$ cat src/rtl/lse_sequencer.sv
// lse_sequencer: WAIT->LOAD->EXE->STORE control sequencer with per-state dwell, start/ready handshake, stall, abort, chaining and op counter
module lse_sequencer #(
    parameter int LOAD_CYC  = 1,
    parameter int EXE_CYC   = 2,
    parameter int STORE_CYC = 1,
    parameter int CHAIN     = 0,
    parameter int CNT_W     = 8
) (
    input  logic             clk,
    input  logic             rstx,
    input  logic             start,
    output logic             start_ready,
    input  logic             stall,
    input  logic             abort,
    output logic [1:0]       state,
    output logic             busy,
    output logic             done,
    output logic [CNT_W-1:0] op_count
);
    localparam logic [1:0] WAIT  = 2'd0;
    localparam logic [1:0] LOAD  = 2'd1;
    localparam logic [1:0] STORE = 2'd2;
    localparam logic [1:0] EXE   = 2'd3;
    localparam int MAX_LE  = LOAD_CYC > EXE_CYC ? LOAD_CYC : EXE_CYC;
    localparam int MAX_CYC = MAX_LE > STORE_CYC ? MAX_LE : STORE_CYC;
    localparam int DW = $clog2(MAX_CYC + 1);
    localparam logic [DW-1:0] LOAD_LAST  = DW'(LOAD_CYC - 1);
    localparam logic [DW-1:0] EXE_LAST   = DW'(EXE_CYC - 1);
    localparam logic [DW-1:0] STORE_LAST = DW'(STORE_CYC - 1);

    if (LOAD_CYC < 1 || EXE_CYC < 1 || STORE_CYC < 1) begin : g_bad_cyc
        $error("lse_sequencer: LOAD_CYC, EXE_CYC and STORE_CYC must all be >= 1");
    end

    logic [DW-1:0] dwell;
    logic          last;
    logic [1:0]    nxt;

    // last cycle of the current state's dwell; WAIT has no dwell
    always_comb
        last = state == LOAD  ? dwell == LOAD_LAST :
               state == EXE   ? dwell == EXE_LAST  :
               state == STORE ? dwell == STORE_LAST : 1'b0;

    assign start_ready = !abort & ((state == WAIT) | ((CHAIN != 0) & (state == STORE) & last & !stall));
    assign busy        = state != WAIT;

    // unstalled, unaborted next state
    always_comb begin
        nxt = state;
        case (state)
            WAIT:    nxt = start ? LOAD : WAIT;
            LOAD:    nxt = last ? EXE : LOAD;
            EXE:     nxt = last ? STORE : EXE;
            STORE:   nxt = !last ? STORE : (start & start_ready) ? LOAD : WAIT;
            default: nxt = WAIT;
        endcase
    end

    // state, dwell, done pulse and completed-op count; abort beats stall, and stall never blocks WAIT
    always_ff @(posedge clk or negedge rstx) begin
        if (!rstx) begin
            state    <= WAIT;
            dwell    <= '0;
            done     <= 1'b0;
            op_count <= '0;
        end else if (abort) begin
            state <= WAIT;
            dwell <= '0;
            done  <= 1'b0;
        end else if (stall && state != WAIT) begin
            done <= 1'b0;
        end else begin
            state <= nxt;
            dwell <= (nxt != state || state == WAIT) ? '0 : dwell + 1'b1;
            done  <= state == STORE && last;
            if (state == STORE && last)
                op_count <= op_count + 1'b1;
        end
    end
endmodule

$ cat config.mk
export PLATFORM = ihp-sg13g2
export DESIGN_NAME = lse_sequencer
export DESIGN_NICKNAME = d
export VERILOG_FILES = /design/src/rtl/lse_sequencer.sv
export SDC_FILE = /design/constraint.sdc
export NUM_CORES = 1
export LEC_CHECK = 0
export ABC_CLOCK_PERIOD_IN_PS = 2100
export BUFFER_PORTS_ARGS = -buffer_cell sg13g2_buf_2
export CAP_MARGIN = 5
export CORE_AREA = 25 25 88 91
export CTS_CLUSTER_SIZE = 8
export DETAILED_ROUTE_END_ITERATION = 8
export DIE_AREA = 0 0 113 116
export HOLD_SLACK_MARGIN = 0.02
export PLACE_DENSITY = 0.55
export REMOVE_ABC_BUFFERS = 1
export SYNTH_ARGS = -nofsm -noshare
export SYNTH_HDL_FRONTEND = slang
export SYNTH_SLANG_ARGS = --single-unit
$ cat constraint.sdc
create_clock -name clk -period 2.1 [get_ports clk]
set_input_delay 0.315 -clock clk [delete_from_list [all_inputs] [get_ports clk]]
set_output_delay 0.315 -clock clk [all_outputs]
set_load 0.01 [all_outputs]
[After elaboration in Yosys (flattened, before gate mapping)]
Index checks and enable logic that the tools add are counted.
Word-level totals
  register bits after elaboration: 13
  input port bits: 5
  output and inout port bits: 13
  logic and storage cells: 40
Operators by class
  add/subtract/negate cells: 2
  equality and inequality tests: 6
  mux-type cells: 16
  bitwise logic cells: 4
  reduce and logical (&&, ||, !) cells: 8
Operators by type and width (number)
  $mux W2: 7
  $add A8 B1 Y8 const B: 1
  $mux W1: 8
  $pmux W2 S4: 1
  $eq A2 B1 Y1 const B: 2
  $eq A2 B2 Y1 const B: 2
  $logic_not A2 Y1: 2
  $reduce_and A3 Y1: 1
  $add A2 B1 Y2 const B: 1
  $and A1 B1 Y1: 2
  $logic_and A1 B1 Y1: 2
  $ne A2 B2 Y1: 1
  $ne A2 B2 Y1 const B: 1
  $not A1 Y1: 2
  $reduce_bool A2 Y1: 1
  $logic_not A1 Y1: 1
  $logic_or A1 B1 Y1: 1

[Longest topological paths before layout]
  depth in word-level cells: 11
  mapped depth: 4
  mapped depth without buffers: 4

[Worst setup path after synthesis]
No wires, ideal clock.
  path type: input to register
  start point: input port stall
  end point: register op_count[7]
  setup time: 0.124 ns
  arrival: 0.941 ns
  required time: 1.976 ns
  slack: 1.035 ns
  stages: 4
  buffers on the path: 0
  cell sequence: nor3_2 -> nand4_1 -> nor3_1 -> xor2_1
On the way
  word-level cells in the longest chain between the ends: 3
Ends and longest elaborated chain
  start: declaration: line 13  | input logic stall,
  $logic_and A1 B1 Y1: line 71  | end else if (stall && state != WAIT) begin
  $not A1 Y1 (no line)
  $reduce_and A3 Y1 (no line)
  end signal: assignment: line 78  | op_count <= op_count + 1'b1;
  end: declaration: line 18  | output logic [CNT_W-1:0] op_count
No other way between the ends.
A chain may end at the register's enable or synchronous reset.

[Worst setup path in the final report]
  start point: register dwell[0]
  end point: register op_count[7]
On the way
  word-level cells in the longest chain between the ends: 6
  elaborated cells on any way between the ends: 7
  those cells by class: eq/ne: 1; mux: 3; reduce/logical: 3
Ends and longest elaborated chain
  start: declaration: line 35  | logic [DW-1:0] dwell;
  start signal: assignment: line 75  | dwell <= (nxt != state || state == WAIT) ? '0 : dwell + 1'b1;
  $logic_not A2 Y1: line 41, 43
  $mux W1: line 43  | state == STORE ? dwell == STORE_LAST : 1'b0;
  $mux W1: line 42  | state == EXE ? dwell == EXE_LAST :
  $mux W1 (*): line 41  | last = state == LOAD ? dwell == LOAD_LAST :
  $logic_and A1 B1 Y1 (*): line 77  | if (state == STORE && last)
  $reduce_and A3 Y1 (no line) (*)
Mark *: on every way between the ends. The rest lies on a longest branch, timed or not.

==> summary.md <==
| Metric | Value |
|---|---|
| Cells after Synth | `57` |
| CTS resizes | `0` |
| DRC violations left | `0` |
| Final count of pins violating max slew | `0` |
| Status | `finished clean` |
| H-tree depth | `1` |
| Number of buffers created by CTS | `3` |
| Worst EP required | `2150 ps` |
| Grt total ovfl | `0` |
| Final Hold Vio Count | `0` |
| FF+latch area | `637 um2` |
| Tot Pwr | `0.499 mW` |
| Share of cells above drive strength 1 | `26.3%` |
| Leakage Power | `174 nW` |
| Max VDD drop | `1.45 mV` |
| First-pass iteration count of the detailed router | `2` |
| Fin Clk Skew | `6.03 ps` |
| Worst-path fanout max | `6` |
| Row count | `17` |
| Metal3 wire len | `944 um` |
| Wl on Metal2 | `920 um` |
| Tot GR Track Use | `2.14%` |
| Hold/Removal Path Class | `flop to flop` |
| Final ANT Viol Nets | `0` |
| Most used DFF post-synth | `dfrbpq_1` |
| Hold_sp | `op_count[7]` |
| Rel. slew slack | `87.7%` |
| Antenna violations before repair | `0` |
| Setup ws final | `943 ps` |
| Synthesized area | `1050 um2` |
| Post-place setup slack | `790 ps` |
| Measured slew at the worst slew-check pin | `307 ps` |
| Placer Congestion | `0.498` |
| Post-synth top cells | `13 x dfrbpq_1, 8 x nor2_1, 5 x inv_1, 5 x nand2_1` |
| Initial Utilization | `26.2%` |
| Power per cell area | `398 nW/um2` |
| ANT cells | `0` |
| Largest net degree at the start of global routing | `8` |
| Ys Warns | `1` |
| Register bit total from synthesis | `13` |
| Startpoint type of the worst setup path | `flop` |
| Post-DR wirelength/cell | `23.3 um` |
| I/O Pins | `18` |
| TritonCTS Sinks | `13` |
| CP endpoint kind | `flop` |
| Critical path launch point | `dwell[0]` |
| Reg-to-Reg Start | `dwell[0]` |
| Cell area after layout | `1250 um2` |
| Final worst-path cycle share | `55.1%` |
| Most frequent cell after synthesis | `dfrbpq_1` |
| DIE AREA | `13100 um2` |
| Worst setup path class | `flop to flop` |
| Distinct cells, synth | `17` |
| Iter 0 DRT Violations | `32` |
| MaxCap Viol Count | `0` |
| TritonCTS clock tree | `done` |
| Final wirelength | `1.87 mm` |
| Synth Area per Inst | `18.5 um2` |
| Cell taking the most area after synthesis | `dfrbpq_1` |
| Final core utilization | `31.3%` |
| Post-synthesis sequential area ratio | `60.5%` |
| PortBufs | `17` |
| Fmax | `864 MHz` |
| Worst-skew pair later-pin latency | `170 ps` |
| Vias | `431` |
| Area growth syn-to-layout | `19.1%` |
| First-pass GRT wire length | `2.98 mm` |
| Avg Vias per Cell | `5.39` |
| Clk root buf | `buf_2` |
| Well Taps | `0` |
| Final net count | `86` |
| Setup Viol. Count Final | `0` |
| Leading post-synthesis cells by cell area | `dfrbpq_1 61%, nor2_1 5.5%, xnor2_1 5.5%` |
| # hold bufs at CTS | `0` |
| Post-synth top area share | `60.5%` |
| Clock buffer depth | `2` |
| Chip width | `113 um` |
| Vias in the first global route | `459` |
| Worst-path clk slew | `70 ps` |
| Core footprint | `4010 um2` |
| RSZ-0062 raised after global routing | `no` |
| Multi-input logic area | `388 um2` |
| Max-fanout violation count | `0` |
| Setup Buffers After CTS | `0` |
| Die height | `116 um` |
| Setup_tns | `0 ps` |
| Final min period | `1160 ps` |
| Crit path DAT | `1200 ps` |
| DP Area | `1220 um2` |
| HPWL Detailed | `1.51 mm` |
| WL Metal4 | `3 um` |
| Fill count | `277` |
kinds of logic (layout without fill, tap and decap cells):
| kind of cell | after synthesis | in the layout | synth area share, % |
|---|---|---|---|
| xor gates and xnor gates | 8 | 8 | 11.0 |
| AOI/OAI and AO/OA | 5 | 5 | 4.31 |
| buffers and inverters | 5 | 28 | 2.59 |
| and+or+nand+nor | 26 | 26 | 21.6 |
| DFF | 13 | 13 | 60.5 |
path summary, 6_finish.rpt:
path | depth (start not counted) | to | slack, ps
min reg2reg | 1 | op_count[7] | 280
max in group asynchronous | 3 | op_count[7] | 1360
max | 4 | op_count[7] | 940
min in group asynchronous | 1 | state[0] | 350
min | 1 | op_count[7] | 280
max reg2reg | 4 | op_count[7] | 940
flip-flops by register name, summed over array words and instances (netlist names):
| signal | count |
|---|---|
| dwell | 2 |
| done | 1 |
| state | 2 |
| op_count | 8 |
final cells by class:
type	count	share of cell area [%]
Sequential cell	13	50.8
Clock inverter	1	0.434
Timing Repair Buffer	19	13.5
Inverter	5	2.17
Clock buffer	3	2.17
Multi-Input combinational cell	39	31.0
through the flow:
stage,cells,hold WS (ps)
after detailed placement,76,271
final,80,284
after global routing,80,280
after global placement,76,266
after floorplan,57,281
after CTS,80,283
layout by cell type (no fill, tap or decap), types with 2 or more instances in the layout:
master / n
xnor2_1: 4
nor2_1: 8
nand2_1: 5
nor3_1: 4
inv_1: 6
xor2_1: 4
buf_2: 20
dfrbpq_1: 13
nor2b_1: 2
buf_1: 2
a21oi_1: 4
power breakdown:
part	switching (mW)	internal [mW]
clock network	0.0469	0.0301
registers	0.0139	0.357
logic	0.0251	0.0264
total	0.0859	0.413
layer usage:
metal	part of all wire [%]	vias up	global-route usage, %
Metal4	0.16	0	0
Metal5	0	-	0
Metal3	51	4	4.06
Metal1	-	242	-
Metal2	49	185	4.50
worst max-delay path: stages, from the launching register on:
cell      delay [ps]
dfrbpq_1         230
nor3_2           150
nand4_1          310
nor3_1           210
xor2_1           130
Power figures use the tool's default switching activity.
